File: src/rtl/algo_nru_err_wrap.sv
// rtl/algo_nru_err_wrap.sv - N-read-port error masking, counting and first-error logging wrapper
module algo_nru_err_wrap #(
    parameter int NUMRUPT = 2,
    parameter int WIDTH   = 32,
    parameter int BITPADR = 16,
    parameter int CNTWDTH = 8,
    parameter int FLOPOUT = 0,
    localparam int LPW    = (NUMRUPT > 1) ? $clog2(NUMRUPT) : 1
) (
    input  logic                       clk,
    input  logic                       rst,
    input  logic                       core_ready,
    input  logic [NUMRUPT-1:0]         core_vld,
    input  logic [NUMRUPT*WIDTH-1:0]   core_dout,
    input  logic [NUMRUPT-1:0]         core_serr,
    input  logic [NUMRUPT-1:0]         core_derr,
    input  logic [NUMRUPT*BITPADR-1:0] core_padr,
    output logic                       ready,
    output logic [NUMRUPT-1:0]         ru_vld,
    output logic [NUMRUPT*WIDTH-1:0]   ru_dout,
    output logic [NUMRUPT-1:0]         ru_serr,
    output logic [NUMRUPT-1:0]         ru_derr,
    output logic [NUMRUPT*BITPADR-1:0] ru_padr,
    input  logic                       cnt_clr,
    output logic [NUMRUPT*CNTWDTH-1:0] serr_cnt,
    output logic [NUMRUPT*CNTWDTH-1:0] derr_cnt,
    input  logic                       log_clr,
    output logic                       log_vld,
    output logic [LPW-1:0]             log_port,
    output logic                       log_derr,
    output logic [BITPADR-1:0]         log_padr,
    output logic                       err_int
);

    typedef enum logic {LOG_EMPTY, LOG_HELD} log_state_e;

    logic [NUMRUPT-1:0] m_serr;
    logic [NUMRUPT-1:0] m_derr;

    // Reads that land in the spare/parity region (padr MSB set) never report errors.
    always_comb begin
        m_serr = '0;
        m_derr = '0;
        for (int p = 0; p < NUMRUPT; p++) begin
            m_derr[p] = core_vld[p] & ~core_padr[p*BITPADR + BITPADR-1] & core_derr[p];
            m_serr[p] = core_vld[p] & ~core_padr[p*BITPADR + BITPADR-1] & core_serr[p] & ~core_derr[p];
        end
    end

    logic ready_q, ready_d;
    assign ready_d = core_ready;
    assign ready   = ready_q;

    // Error counters, sampled at the core side regardless of output flopping.
    logic [CNTWDTH-1:0] serr_cnt_q [NUMRUPT];
    logic [CNTWDTH-1:0] serr_cnt_d [NUMRUPT];
    logic [CNTWDTH-1:0] derr_cnt_q [NUMRUPT];
    logic [CNTWDTH-1:0] derr_cnt_d [NUMRUPT];

    always_comb begin
        for (int p = 0; p < NUMRUPT; p++) begin
            serr_cnt_d[p] = serr_cnt_q[p];
            derr_cnt_d[p] = derr_cnt_q[p];
            if (cnt_clr) begin
                serr_cnt_d[p] = '0;
                derr_cnt_d[p] = '0;
            end else begin
                if (m_serr[p] && (serr_cnt_q[p] != {CNTWDTH{1'b1}}))
                    serr_cnt_d[p] = serr_cnt_q[p] + 1'b1;
                if (m_derr[p] && (derr_cnt_q[p] != {CNTWDTH{1'b1}}))
                    derr_cnt_d[p] = derr_cnt_q[p] + 1'b1;
            end
        end
    end

    for (genvar g = 0; g < NUMRUPT; g++) begin : g_cnt_out
        assign serr_cnt[g*CNTWDTH +: CNTWDTH] = serr_cnt_q[g];
        assign derr_cnt[g*CNTWDTH +: CNTWDTH] = derr_cnt_q[g];
    end

    // First-error candidate: any derr beats any serr, then the lowest port wins.
    logic               sel_found;
    logic [LPW-1:0]     sel_port;
    logic               sel_derr;
    logic [BITPADR-1:0] sel_padr;

    always_comb begin
        sel_found = 1'b0;
        sel_port  = '0;
        sel_derr  = 1'b0;
        sel_padr  = '0;
        for (int p = 0; p < NUMRUPT; p++) begin
            if (!sel_found && m_derr[p]) begin
                sel_found = 1'b1;
                sel_port  = LPW'(p);
                sel_derr  = 1'b1;
                sel_padr  = core_padr[p*BITPADR +: BITPADR];
            end
        end
        for (int p = 0; p < NUMRUPT; p++) begin
            if (!sel_found && m_serr[p]) begin
                sel_found = 1'b1;
                sel_port  = LPW'(p);
                sel_derr  = 1'b0;
                sel_padr  = core_padr[p*BITPADR +: BITPADR];
            end
        end
    end

    log_state_e         state_q, state_d;
    logic [LPW-1:0]     log_port_q, log_port_d;
    logic               log_derr_q, log_derr_d;
    logic [BITPADR-1:0] log_padr_q, log_padr_d;
    logic               err_int_q, err_int_d;

    always_comb begin
        state_d    = state_q;
        log_port_d = log_port_q;
        log_derr_d = log_derr_q;
        log_padr_d = log_padr_q;
        case (state_q)
            LOG_EMPTY: begin
                if (sel_found) begin
                    state_d    = LOG_HELD;
                    log_port_d = sel_port;
                    log_derr_d = sel_derr;
                    log_padr_d = sel_padr;
                end
            end
            LOG_HELD: begin
                // A clear coinciding with a new error re-arms and captures at once.
                if (log_clr) begin
                    if (sel_found) begin
                        log_port_d = sel_port;
                        log_derr_d = sel_derr;
                        log_padr_d = sel_padr;
                    end else begin
                        state_d    = LOG_EMPTY;
                        log_port_d = '0;
                        log_derr_d = 1'b0;
                        log_padr_d = '0;
                    end
                end
            end
            default: state_d = LOG_EMPTY;
        endcase
        err_int_d = (state_d == LOG_HELD);
    end

    assign log_vld  = (state_q == LOG_HELD);
    assign log_port = log_port_q;
    assign log_derr = log_derr_q;
    assign log_padr = log_padr_q;
    assign err_int  = err_int_q;

    always_ff @(posedge clk) begin
        if (!rst) begin
            ready_q    <= 1'b0;
            serr_cnt_q <= '{default: '0};
            derr_cnt_q <= '{default: '0};
            state_q    <= LOG_EMPTY;
            log_port_q <= '0;
            log_derr_q <= 1'b0;
            log_padr_q <= '0;
            err_int_q  <= 1'b0;
        end else begin
            ready_q    <= ready_d;
            serr_cnt_q <= serr_cnt_d;
            derr_cnt_q <= derr_cnt_d;
            state_q    <= state_d;
            log_port_q <= log_port_d;
            log_derr_q <= log_derr_d;
            log_padr_q <= log_padr_d;
            err_int_q  <= err_int_d;
        end
    end

    if (FLOPOUT != 0) begin : g_flop
        logic [NUMRUPT-1:0]         vld_q, vld_d;
        logic [NUMRUPT-1:0]         serr_q, serr_d;
        logic [NUMRUPT-1:0]         derr_q, derr_d;
        logic [NUMRUPT*WIDTH-1:0]   dout_q, dout_d;
        logic [NUMRUPT*BITPADR-1:0] padr_q, padr_d;

        // Data and address hold between valid reads; strobes refresh every cycle.
        always_comb begin
            vld_d  = core_vld;
            serr_d = m_serr;
            derr_d = m_derr;
            dout_d = dout_q;
            padr_d = padr_q;
            for (int p = 0; p < NUMRUPT; p++) begin
                if (core_vld[p]) begin
                    dout_d[p*WIDTH +: WIDTH]     = core_dout[p*WIDTH +: WIDTH];
                    padr_d[p*BITPADR +: BITPADR] = core_padr[p*BITPADR +: BITPADR];
                end
            end
        end

        always_ff @(posedge clk) begin
            if (!rst) begin
                vld_q  <= '0;
                serr_q <= '0;
                derr_q <= '0;
                dout_q <= '0;
                padr_q <= '0;
            end else begin
                vld_q  <= vld_d;
                serr_q <= serr_d;
                derr_q <= derr_d;
                dout_q <= dout_d;
                padr_q <= padr_d;
            end
        end

        assign ru_vld  = vld_q;
        assign ru_serr = serr_q;
        assign ru_derr = derr_q;
        assign ru_dout = dout_q;
        assign ru_padr = padr_q;
    end else begin : g_comb
        // Outputs are forced low while reset is held so nothing leaks to the user.
        assign ru_vld  = rst ? core_vld  : '0;
        assign ru_serr = rst ? m_serr    : '0;
        assign ru_derr = rst ? m_derr    : '0;
        assign ru_dout = rst ? core_dout : '0;
        assign ru_padr = rst ? core_padr : '0;
    end

endmodule

File: config.mk
export PLATFORM = ihp-sg13g2
export DESIGN_NAME = algo_nru_err_wrap
export DESIGN_NICKNAME = d
export VERILOG_FILES = /design/src/rtl/algo_nru_err_wrap.sv
export SDC_FILE = /design/constraint.sdc
export NUM_CORES = 1
export LEC_CHECK = 0
export ABC_AREA = 0
export BUFFER_PORTS_ARGS = -buffer_cell sg13g2_buf_2
export CAP_MARGIN = 20
export CORE_MARGIN = 20
export CORE_UTILIZATION = 40
export CTS_BUF_LIST = sg13g2_buf_2
export DETAILED_ROUTE_END_ITERATION = 8
export MAX_ROUTING_LAYER = Metal4
export PLACE_DENSITY = 0.73
export SETUP_SLACK_MARGIN = 0.1
export SKIP_LAST_GASP = 1
export SLEW_MARGIN = 20
export SYNTH_ARGS = -nofsm -noshare
export SYNTH_HDL_FRONTEND = slang
export SYNTH_SLANG_ARGS = --single-unit
File: constraint.sdc
create_clock -name clk -period 1.2 [get_ports clk]
set_clock_uncertainty 0.1 [all_clocks]
set_input_delay 0.18 -clock clk [delete_from_list [all_inputs] [get_ports clk]]
set_output_delay 0.18 -clock clk [all_outputs]
set_load 0.02 [all_outputs]
File: ihp-sg13g2_excerpts/config.mk
# From ihp-sg13g2/config.mk (excerpt)
# The design's config.mk overrides what is set with ?=.
export DONT_USE_CELLS += \
sg13g2_lgcp_1 \
sg13g2_sighold \
sg13g2_slgcp_1 \
sg13g2_dfrbp_2
export MIN_ROUTING_LAYER    ?= Metal2
export MAX_ROUTING_LAYER    ?= Metal5
File: ihp-sg13g2_excerpts/tech.lef
# From ihp-sg13g2/lef/sg13g2_tech.lef (excerpt)
LAYER Metal2
  TYPE ROUTING ;
  DIRECTION VERTICAL ;
  PITCH 0.48 ;
  WIDTH 0.20 ;
END Metal2
LAYER Metal3
  TYPE ROUTING ;
  DIRECTION HORIZONTAL ;
  PITCH 0.42 ;
  WIDTH 0.20 ;
END Metal3
LAYER Metal4
  TYPE ROUTING ;
  DIRECTION VERTICAL ;
  PITCH 0.48 ;
  WIDTH 0.20 ;
END Metal4
LAYER Metal5
  TYPE ROUTING ;
  DIRECTION HORIZONTAL ;
  PITCH 0.42 ;
  WIDTH 0.20 ;
END Metal5
# From ihp-sg13g2/lef/sg13g2_stdcell.lef (excerpt)
SITE CoreSite
  CLASS CORE ;
  SIZE 0.48 BY 3.78 ;
END CoreSite
File: ihp-sg13g2_excerpts/setRC.tcl
# From ihp-sg13g2/setRC.tcl (excerpt)
# Resistance in kohm and capacitance in pF, per um of wire. Final timing uses extracted values instead.
set_layer_rc -layer Metal2 -resistance 2.53519E-03 -capacitance 1.69121E-04
set_layer_rc -layer Metal3 -resistance 1.54329E-03 -capacitance 1.82832E-04
set_layer_rc -layer Metal4 -resistance 6.31424E-04 -capacitance 1.66454E-04
set_layer_rc -layer Metal5 -resistance 6.84051E-04 -capacitance 8.57431E-05
set_wire_rc -signal -resistance 2.07259E-03 -capacitance 1.73072E-04
set_wire_rc -clock -resistance 2.48603E-03 -capacitance 1.44812E-04
File: ihp-sg13g2_excerpts/cells.lib
/* An excerpt, not the whole library; the values are those that the flow read. It holds, for a
   selection of cell families, the type with the most total area after synthesis. Some cells of the
   worst setup path after layout are included. Delay tables are given for some arcs of that path,
   cut to the rows and columns near its slews and loads. Everything else is left out. */
/* ihp-sg13g2/lib/sg13g2_stdcell_typ_1p20V_25C.lib */
library (sg13g2_stdcell_typ_1p20V_25C) {
  delay_model : table_lookup;
  capacitive_load_unit (1,pf);
  leakage_power_unit : "1pW";
  time_unit : "1ns";
  voltage_unit : "1V";
  nom_temperature : 25;
  nom_voltage : 1.2;
  operating_conditions (sg13g2_stdcell_typ_1p20V_25C) {
    process : 1;
    temperature : 25;
    voltage : 1.2;
  }
  lu_table_template (TIMING_DELAY_7x7ds1) {
    variable_1 : input_net_transition;
    variable_2 : total_output_net_capacitance;
  }
  cell (sg13g2_a221oi_1) {
    area : 14.5152;
    cell_leakage_power : 157.856;
    pin (Y) {
      direction : "output";
      function : "!((A1*A2)+(B1*B2)+C1)";
      max_capacitance : 0.3;
    }
    pin (A1) {
      direction : "input";
      capacitance : 0.00296655;
      rise_capacitance : 0.00294125;
      fall_capacitance : 0.00299185;
    }
    pin (A2) {
      direction : "input";
      capacitance : 0.00300247;
      rise_capacitance : 0.00305076;
      fall_capacitance : 0.00295419;
    }
    pin (B1) {
      direction : "input";
      capacitance : 0.00292453;
      rise_capacitance : 0.00291621;
      fall_capacitance : 0.00293285;
    }
    pin (B2) {
      direction : "input";
      capacitance : 0.00302059;
      rise_capacitance : 0.00308525;
      fall_capacitance : 0.00295594;
    }
    pin (C1) {
      direction : "input";
      capacitance : 0.0028559;
      rise_capacitance : 0.00293337;
      fall_capacitance : 0.00277843;
    }
  }
  cell (sg13g2_and2_1) {
    area : 9.072;
    cell_leakage_power : 137.61;
    pin (X) {
      direction : "output";
      function : "(A*B)";
      max_capacitance : 0.3;
    }
    pin (A) {
      direction : "input";
      capacitance : 0.00254256;
      rise_capacitance : 0.00254437;
      fall_capacitance : 0.00254074;
    }
    pin (B) {
      direction : "input";
      capacitance : 0.00253612;
      rise_capacitance : 0.0025895;
      fall_capacitance : 0.00248274;
    }
  }
  cell (sg13g2_and4_1) {
    area : 14.5152;
    pin (X) {
      direction : "output";
      function : "(A*B*C*D)";
      max_capacitance : 0.3;
      timing () {
        related_pin : "D";
        timing_sense : positive_unate;
        timing_type : combinational;
        cell_rise (TIMING_DELAY_7x7ds1) {
          index_1 ("0.0186, 0.0966");
          index_2 ("0.001, 0.0234");
          values ( \
            "0.139669, 0.222515", \
            "0.167619, 0.250848" \
          );
        }
      }
    }
    pin (A) {
      direction : "input";
      capacitance : 0.00236977;
      rise_capacitance : 0.0023564;
      fall_capacitance : 0.00238314;
    }
    pin (B) {
      direction : "input";
      capacitance : 0.00249579;
      rise_capacitance : 0.00253026;
      fall_capacitance : 0.00246131;
    }
    pin (C) {
      direction : "input";
      capacitance : 0.00249119;
      rise_capacitance : 0.00253497;
      fall_capacitance : 0.00244741;
    }
    pin (D) {
      direction : "input";
      capacitance : 0.00249915;
      rise_capacitance : 0.00255237;
      fall_capacitance : 0.00244592;
    }
  }
  cell (sg13g2_and4_2) {
    area : 16.3296;
    pin (X) {
      direction : "output";
      function : "(A*B*C*D)";
      max_capacitance : 0.6;
      timing () {
        related_pin : "B";
        timing_sense : positive_unate;
        timing_type : combinational;
        cell_rise (TIMING_DELAY_7x7ds1) {
          index_1 ("0.0186, 0.0966");
          index_2 ("0.001, 0.0468, 0.078");
          values ( \
            "0.155848, 0.25536, 0.30266", \
            "0.186775, 0.286222, 0.333966" \
          );
        }
      }
      timing () {
        related_pin : "D";
        timing_sense : positive_unate;
        timing_type : combinational;
        cell_rise (TIMING_DELAY_7x7ds1) {
          index_1 ("0.0186, 0.0966");
          index_2 ("0.001, 0.0468, 0.078");
          values ( \
            "0.16799, 0.266941, 0.314442", \
            "0.1966, 0.295924, 0.343739" \
          );
        }
      }
    }
    pin (A) {
      direction : "input";
      capacitance : 0.00237367;
      rise_capacitance : 0.00236495;
      fall_capacitance : 0.0023824;
    }
    pin (B) {
      direction : "input";
      capacitance : 0.00249258;
      rise_capacitance : 0.00253172;
      fall_capacitance : 0.00245345;
    }
    pin (C) {
      direction : "input";
      capacitance : 0.00249039;
      rise_capacitance : 0.00253879;
      fall_capacitance : 0.00244199;
    }
    pin (D) {
      direction : "input";
      capacitance : 0.0024971;
      rise_capacitance : 0.00255491;
      fall_capacitance : 0.00243929;
    }
  }
  cell (sg13g2_dfrbpq_1) {
    area : 48.9888;
    cell_leakage_power : 510.516;
    pin (Q) {
      direction : "output";
      function : "IQ";
      max_capacitance : 0.3;
    }
    pin (CLK) {
      direction : "input";
      capacitance : 0.00276968;
      rise_capacitance : 0.00296935;
      fall_capacitance : 0.00253673;
    }
    pin (D) {
      direction : "input";
      capacitance : 0.00141962;
      rise_capacitance : 0.00140953;
      fall_capacitance : 0.00142972;
    }
    pin (RESET_B) {
      direction : "input";
      capacitance : 0.00508666;
      rise_capacitance : 0.00509659;
      fall_capacitance : 0.00507838;
    }
    ff (IQ,IQN) {
      clear : "RESET_B'";
      clocked_on : "CLK";
      next_state : "D";
    }
  }
  cell (sg13g2_dfrbpq_2) {
    area : 50.8032;
    pin (Q) {
      direction : "output";
      function : "IQ";
      max_capacitance : 0.6;
      timing () {
        related_pin : "CLK";
        timing_sense : non_unate;
        timing_type : rising_edge;
        cell_rise (TIMING_DELAY_7x7ds1) {
          index_1 ("0.0186, 0.0966");
          index_2 ("0.001, 0.0468");
          values ( \
            "0.167479, 0.239245", \
            "0.205028, 0.276785" \
          );
        }
      }
    }
    pin (CLK) {
      direction : "input";
      capacitance : 0.00277906;
      rise_capacitance : 0.00297907;
      fall_capacitance : 0.00254571;
    }
    pin (D) {
      direction : "input";
      capacitance : 0.00142328;
      rise_capacitance : 0.00141333;
      fall_capacitance : 0.00143324;
    }
    pin (RESET_B) {
      direction : "input";
      capacitance : 0.00513072;
      rise_capacitance : 0.00514108;
      fall_capacitance : 0.00512209;
    }
    ff (IQ,IQN) {
      clear : "RESET_B'";
      clocked_on : "CLK";
      next_state : "D";
    }
  }
  cell (sg13g2_mux2_1) {
    area : 18.144;
    cell_leakage_power : 246.339;
    pin (X) {
      direction : "output";
      function : "(!S*A0)+(S*A1)";
      max_capacitance : 0.3;
    }
    pin (A0) {
      direction : "input";
      capacitance : 0.00278055;
      rise_capacitance : 0.00282301;
      fall_capacitance : 0.00273808;
    }
    pin (A1) {
      direction : "input";
      capacitance : 0.00288461;
      rise_capacitance : 0.0029269;
      fall_capacitance : 0.00284232;
    }
    pin (S) {
      direction : "input";
      capacitance : 0.00505031;
      rise_capacitance : 0.00509659;
      fall_capacitance : 0.00500403;
    }
  }
  cell (sg13g2_nor2_1) {
    area : 7.2576;
    cell_leakage_power : 82.9235;
    pin (Y) {
      direction : "output";
      function : "!(A+B)";
      max_capacitance : 0.3;
    }
    pin (A) {
      direction : "input";
      capacitance : 0.00304068;
      rise_capacitance : 0.00301218;
      fall_capacitance : 0.00306918;
    }
    pin (B) {
      direction : "input";
      capacitance : 0.00291906;
      rise_capacitance : 0.00299277;
      fall_capacitance : 0.00284534;
    }
  }
  cell (sg13g2_nor3_1) {
    area : 9.072;
    pin (Y) {
      direction : "output";
      function : "!(A+B+C)";
      max_capacitance : 0.3;
      timing () {
        related_pin : "C";
        timing_sense : negative_unate;
        timing_type : combinational;
        cell_fall (TIMING_DELAY_7x7ds1) {
          index_1 ("0.0186, 0.0966");
          index_2 ("0.001, 0.0234");
          values ( \
            "0.0238641, 0.073307", \
            "0.0474234, 0.119443" \
          );
        }
      }
    }
    pin (A) {
      direction : "input";
      capacitance : 0.00301098;
      rise_capacitance : 0.00297013;
      fall_capacitance : 0.00305182;
    }
    pin (B) {
      direction : "input";
      capacitance : 0.00302226;
      rise_capacitance : 0.00301265;
      fall_capacitance : 0.00303188;
    }
    pin (C) {
      direction : "input";
      capacitance : 0.00289876;
      rise_capacitance : 0.00297618;
      fall_capacitance : 0.00282134;
    }
  }
}
The excerpt's cells in the synthesized netlist

Cells by type:

| cell                          | number | area (um^2) |
|---|---|---|
| dfrbpq_1                      | 51     | 2,498.4 |
| and2_1                        | 93     | 843.7 |
| mux2_1                        | 17     | 308.4 |
| nor2_1                        | 40     | 290.3 |
| a221oi_1                      | 18     | 261.3 |
| nor3_1                        | 22     | 199.6 |
| and4_1                        | 10     | 145.2 |
| types not in the excerpt (24) | 245    | 2,282.5 |
| all cells                     | 496    | 6,829.4 |

Worst setup path after layout, arc by arc

Loads are pin plus wire capacitance. Wire resistance can move a delay away from a plain table lookup.

Path kind: register to register
Launch clock arrival: 0.2560 ns

Arcs:

| cell     | arc      | transitions  | wire delay to the input (ns) | input transition (ns) | load (pF) | cell delay (ns) | output arrival (ns) |
|---|---|---|---|---|---|---|---|
| dfrbpq_2 | CLK -> Q | rise -> rise | 0.0000                       | 0.0692                | 0.0165    | 0.2160          | 0.4720 |
| and4_2   | B -> X   | rise -> rise | 0.0002                       | 0.0464                | 0.0167    | 0.2008          | 0.6729 |
| and4_2   | D -> X   | rise -> rise | 0.0003                       | 0.0664                | 0.0209    | 0.2285          | 0.9017 |
| and4_1   | D -> X   | rise -> rise | 0.0002                       | 0.0751                | 0.0048    | 0.1740          | 1.0759 |
| nor3_1   | C -> Y   | rise -> fall | 0.0000                       | 0.0459                | 0.0017    | 0.0340          | 1.1099 |

Arrival time: 1.1099 ns
Required time: 1.2632 ns
Setup slack: 0.1533 ns

==> summary.txt <==
Setup path
  – Critical Path Source Type: flip-flop
  – Worst Path Required: 1.26 ns
  – Crit path buffers/inverters: 0
  – WP depth: 4
  – CP dominant cell by count: and4_2
  – CP arrival: 1.11 ns
  – Worst r2r path cells: 4
  – Worst path slowest cell: and4_2
  – Crit path max-delay family: simple AND/OR/NAND/NOR gates
  – Worst Path Class, Setup: flip-flop to flip-flop
  – Max FO, Critical Path: 5
  – Slowest stage delay, CP: 0.23 ns
  – Crit path cell chain: and4_2, and4_2, and4_1, nor3_1
  – Crit. End Element: flip-flop

Routing
  – Wirelength per Cell: 26.1 microns
  – Average vias per placed instance: 5.19
  – Final ANT Viol Nets: 0
  – DRT Pass-1 Iters: 5
  – Vias after detailed routing: 4,518
  – Initial DRC count: 323
  – Drt total wl: 22,800 microns
  – Drt drc: 0

Synth
  – Cells after synthesis: 496
  – Post-synthesis compound-gate area fraction: 11.2%
  – Synth warn: 1
  – Synth Cell Area: 6830 sq um
  – Sequential-to-total area share from yosys stat: 36.6%
  – XOR/XNOR Fraction of Synth Area: 0%
  – Main combinational cell family by area after synthesis: simple AND/OR/NAND/NOR gates
  – Yosys reg bits: 51
  – Netlist cell types: 31
  – Mean Syn Cell Area: 13.8 sq um
  – Simple-gate portion of the synthesized area: 39.6%
  – Multiplexer share of the synthesized area: 4.52%

Clocking
  – TritonCTS clock tree: built
  – Clk slew on worst S/H paths: 0.08 ns
  – Sink Count: 51
  – Clock buffer depth: 2
  – Root buffer cell: buf_2
  – TritonCTS Buffers: 9
  – H-tree depth: 3
  – Worst-Skew Late Latency: 0.27 ns

Timing
  – Fin. Hold Viols: 0
  – Headroom to the max-slew limit: 91.5%
  – Final setup viols: 0
  – Final Cycle Share: 87.2%
  – TNS Setup: 0 ns
  – Final Max Tran Viols: 0
  – Pins over their fanout limit: 0
  – Final worst path period need: 1.05 ns
  – Worst Tran Pin Value: 0.214 ns
  – RSZ-0062 raised after global routing: true
  – Max Fclk: 0.955 GHz

Finish
  – Antenna diodes: 0
  – Post-layout util: 64.4%
  – Non-filler cells, final: 871
  – Fraction of layout cells with a size suffix above 1: 39.5%
  – P&R area growth vs syn: 52.9%
  – Final Net Count: 975
  – Filler cells: 857

Place
  – Number of I/O port buffers: 260
  – Placed Instances: 841
  – Final HPWL DP: 19,500 microns
  – GP Congestion: 0.744

Global routing
  – First-pass GRT wire length: 32,300 microns
  – Overall global routing resource usage: 13.8%
  – Vias in the first global route: 4,373
  – Largest net degree at the start of global routing: 9
  – Initial antenna violation count: 0
  – GRT overflow: 0

Pwr
  – Power share of the combinational group: 25.8%
  – Net Sw Power: 922 uW
  – Max IR drop VDD: 0.00751 V
  – Total power: 3930 uW
  – Clock share of power: 13.8%
  – Sw Share: 23.4%
  – Leakage power: 0.434 uW
  – Flop pwr share: 60.4%
  – P_int: 3010 uW
  – Power per Cell Area: 377 nW/um^2

Min path
  – Hold path depth: 4
  – Hold Crit Class: input port to flip-flop

Floorplanning
  – Core Box Area: 16,200 sq um
  – Initial core utilization: 42.1%
  – Die area: 29,100 sq um
  – Io pins: 262
  – Die Wd: 171 microns
  – Cell Rows: 33
  – Tapcell Cnt: 0
  – Die height: 171 microns

Outcome
  – Status: completed

Flow run
  – Number of max-cap violations: 0
==> layout make-up <==
type	count	area, sq um	area share [%]
clock inverters	5	27.2	0.261
tie cells	52	377	3.61
repair buffers	355	3470	33.2
clock buffers	9	81.6	0.782
flip-flops and latches	51	2510	24.1
inverters	27	149	1.42
multi-input cells	372	3830	36.7
==> tightest hold or removal path: stages <==
cell and delay [ns]:
buf_2 0.06, inv_1 0.04, mux2_1 0.09, a21oi_1 0.05
==> placed cells by master (no fill, tap or decap), types with 2 or more instances in the layout <==
| master | count |
|---|---|
| nor2_1 | 38 |
| nand2b_1 | 18 |
| buf_1 | 51 |
| or3_1 | 4 |
| nand3b_1 | 18 |
| and4_1 | 7 |
| nor3_1 | 20 |
| and2_1 | 93 |
| nand3_1 | 27 |
| buf_16 | 2 |
| inv_1 | 31 |
| nand2_1 | 10 |
| nor2b_2 | 3 |
| dfrbpq_2 | 8 |
| buf_8 | 15 |
| a21oi_1 | 26 |
| or2_1 | 18 |
| tiehi | 51 |
| mux2_1 | 17 |
| a221oi_1 | 18 |
| buf_2 | 287 |
| nor2_2 | 3 |
| o21ai_1 | 11 |
| and3_1 | 6 |
| dfrbpq_1 | 43 |
| buf_4 | 8 |
| and4_2 | 3 |
| nor3_2 | 3 |
| nor2b_1 | 10 |
| a21oi_2 | 10 |
| a21o_1 | 2 |
| nand4_1 | 4 |
==> repair_timing <==
| item | in CTS | in global routing |
|---|---|---|
| hold buffers | 1 | 0 |
| endpoints found under the hold margin | 1 | 0 |
| gates resized for setup | 10 | 22 |
| setup buffers | 0 | 15 |
| pin swaps | 0 | 5 |
| setup endpoints to repair | 38 | 81 |
==> registers in the layout, summed over array words and instances (netlist names) <==
signal,count
log_derr,1
log_port,1
err_int,1
derr_cnt,16
serr_cnt,16
ready,1
log_padr,15
==> per-stage QoR <==
stage | hold slack (ns) | worst slack [ns] | cell area, sq um
after floorplan | 0.171 | 0.0851 | 7200
after global placement | 0.183 | -0.0373 | 10100
after detailed placement | 0.205 | -0.0680 | 10100
after CTS | 0.0603 | 0.0745 | 10200
after global routing | 0.0411 | 0.0830 | 10400
final | 0.0782 | 0.153 | 10400
==> power groups by stage <==
stage,Clock (uW),Sequential [uW],Combinational (uW)
CTS,570,2370,998
detailed placement,0,2430,987
global route,625,2370,1090
floorplan,0,2460,490
global placement,0,2430,968
finish,544,2380,1010
==> worst paths after layout <==
check | start | to | slack, ns
worst max-delay path | serr_cnt[11]$_SDFFE_PP0P_ | serr_cnt[14]$_SDFFE_PP0P_ | 0.15
worst min-delay path | core_padr[6] | log_padr[6]$_SDFFE_PN0P_ | 0.08
worst max register to register | serr_cnt[11]$_SDFFE_PP0P_ | serr_cnt[14]$_SDFFE_PP0P_ | 0.15
worst min register to register | log_port$_SDFFE_PN0P_ | log_port$_SDFFE_PN0P_ | 0.23
==> per-layer routing <==
metal | global-route usage (%) | wire, microns
Metal2 | 27.1 | 13100
Metal3 | 13.9 | 9050
Metal4 | 0.269 | 638
Metal5 | - | 0
==> cell usage after synthesis <==
cell	n	area [sq um]
inv_1	27	147
nor2_2	1	10.9
nand2b_1	18	163
or3_1	4	50.8
nor2_1	40	290
nand2_1	10	72.6
nor3_1	22	200
a221oi_1	18	261
mux2_1	17	308
nor3_2	1	16.3
o21ai_1	11	99.8
dfrbpq_1	51	2500
nor4_1	2	21.8
a21o_1	2	25.4
buf_1	30	218
nor2b_1	13	118
buf_8	2	47.2
nand3_1	27	245
or4_1	1	14.5
nand3b_1	18	229
or2_1	18	163
and2_1	93	844
buf_2	9	81.6
a21oi_1	26	236
a21oi_2	10	145
and4_1	10	145
nand4_1	4	43.5
and3_1	6	76.2
tielo	1	7.26
tiehi	1	7.26
buf_4	3	43.5
==> logic make-up after synthesis <==
kind of cell | Yosys count
AO/OA/AOI/OAI | 67
multiplexers | 17
buffers and inverters | 71
other | 2
AND/OR/NAND/NOR | 288
flip-flops | 51
No activity file was read; power rests on OpenSTA's default activity.
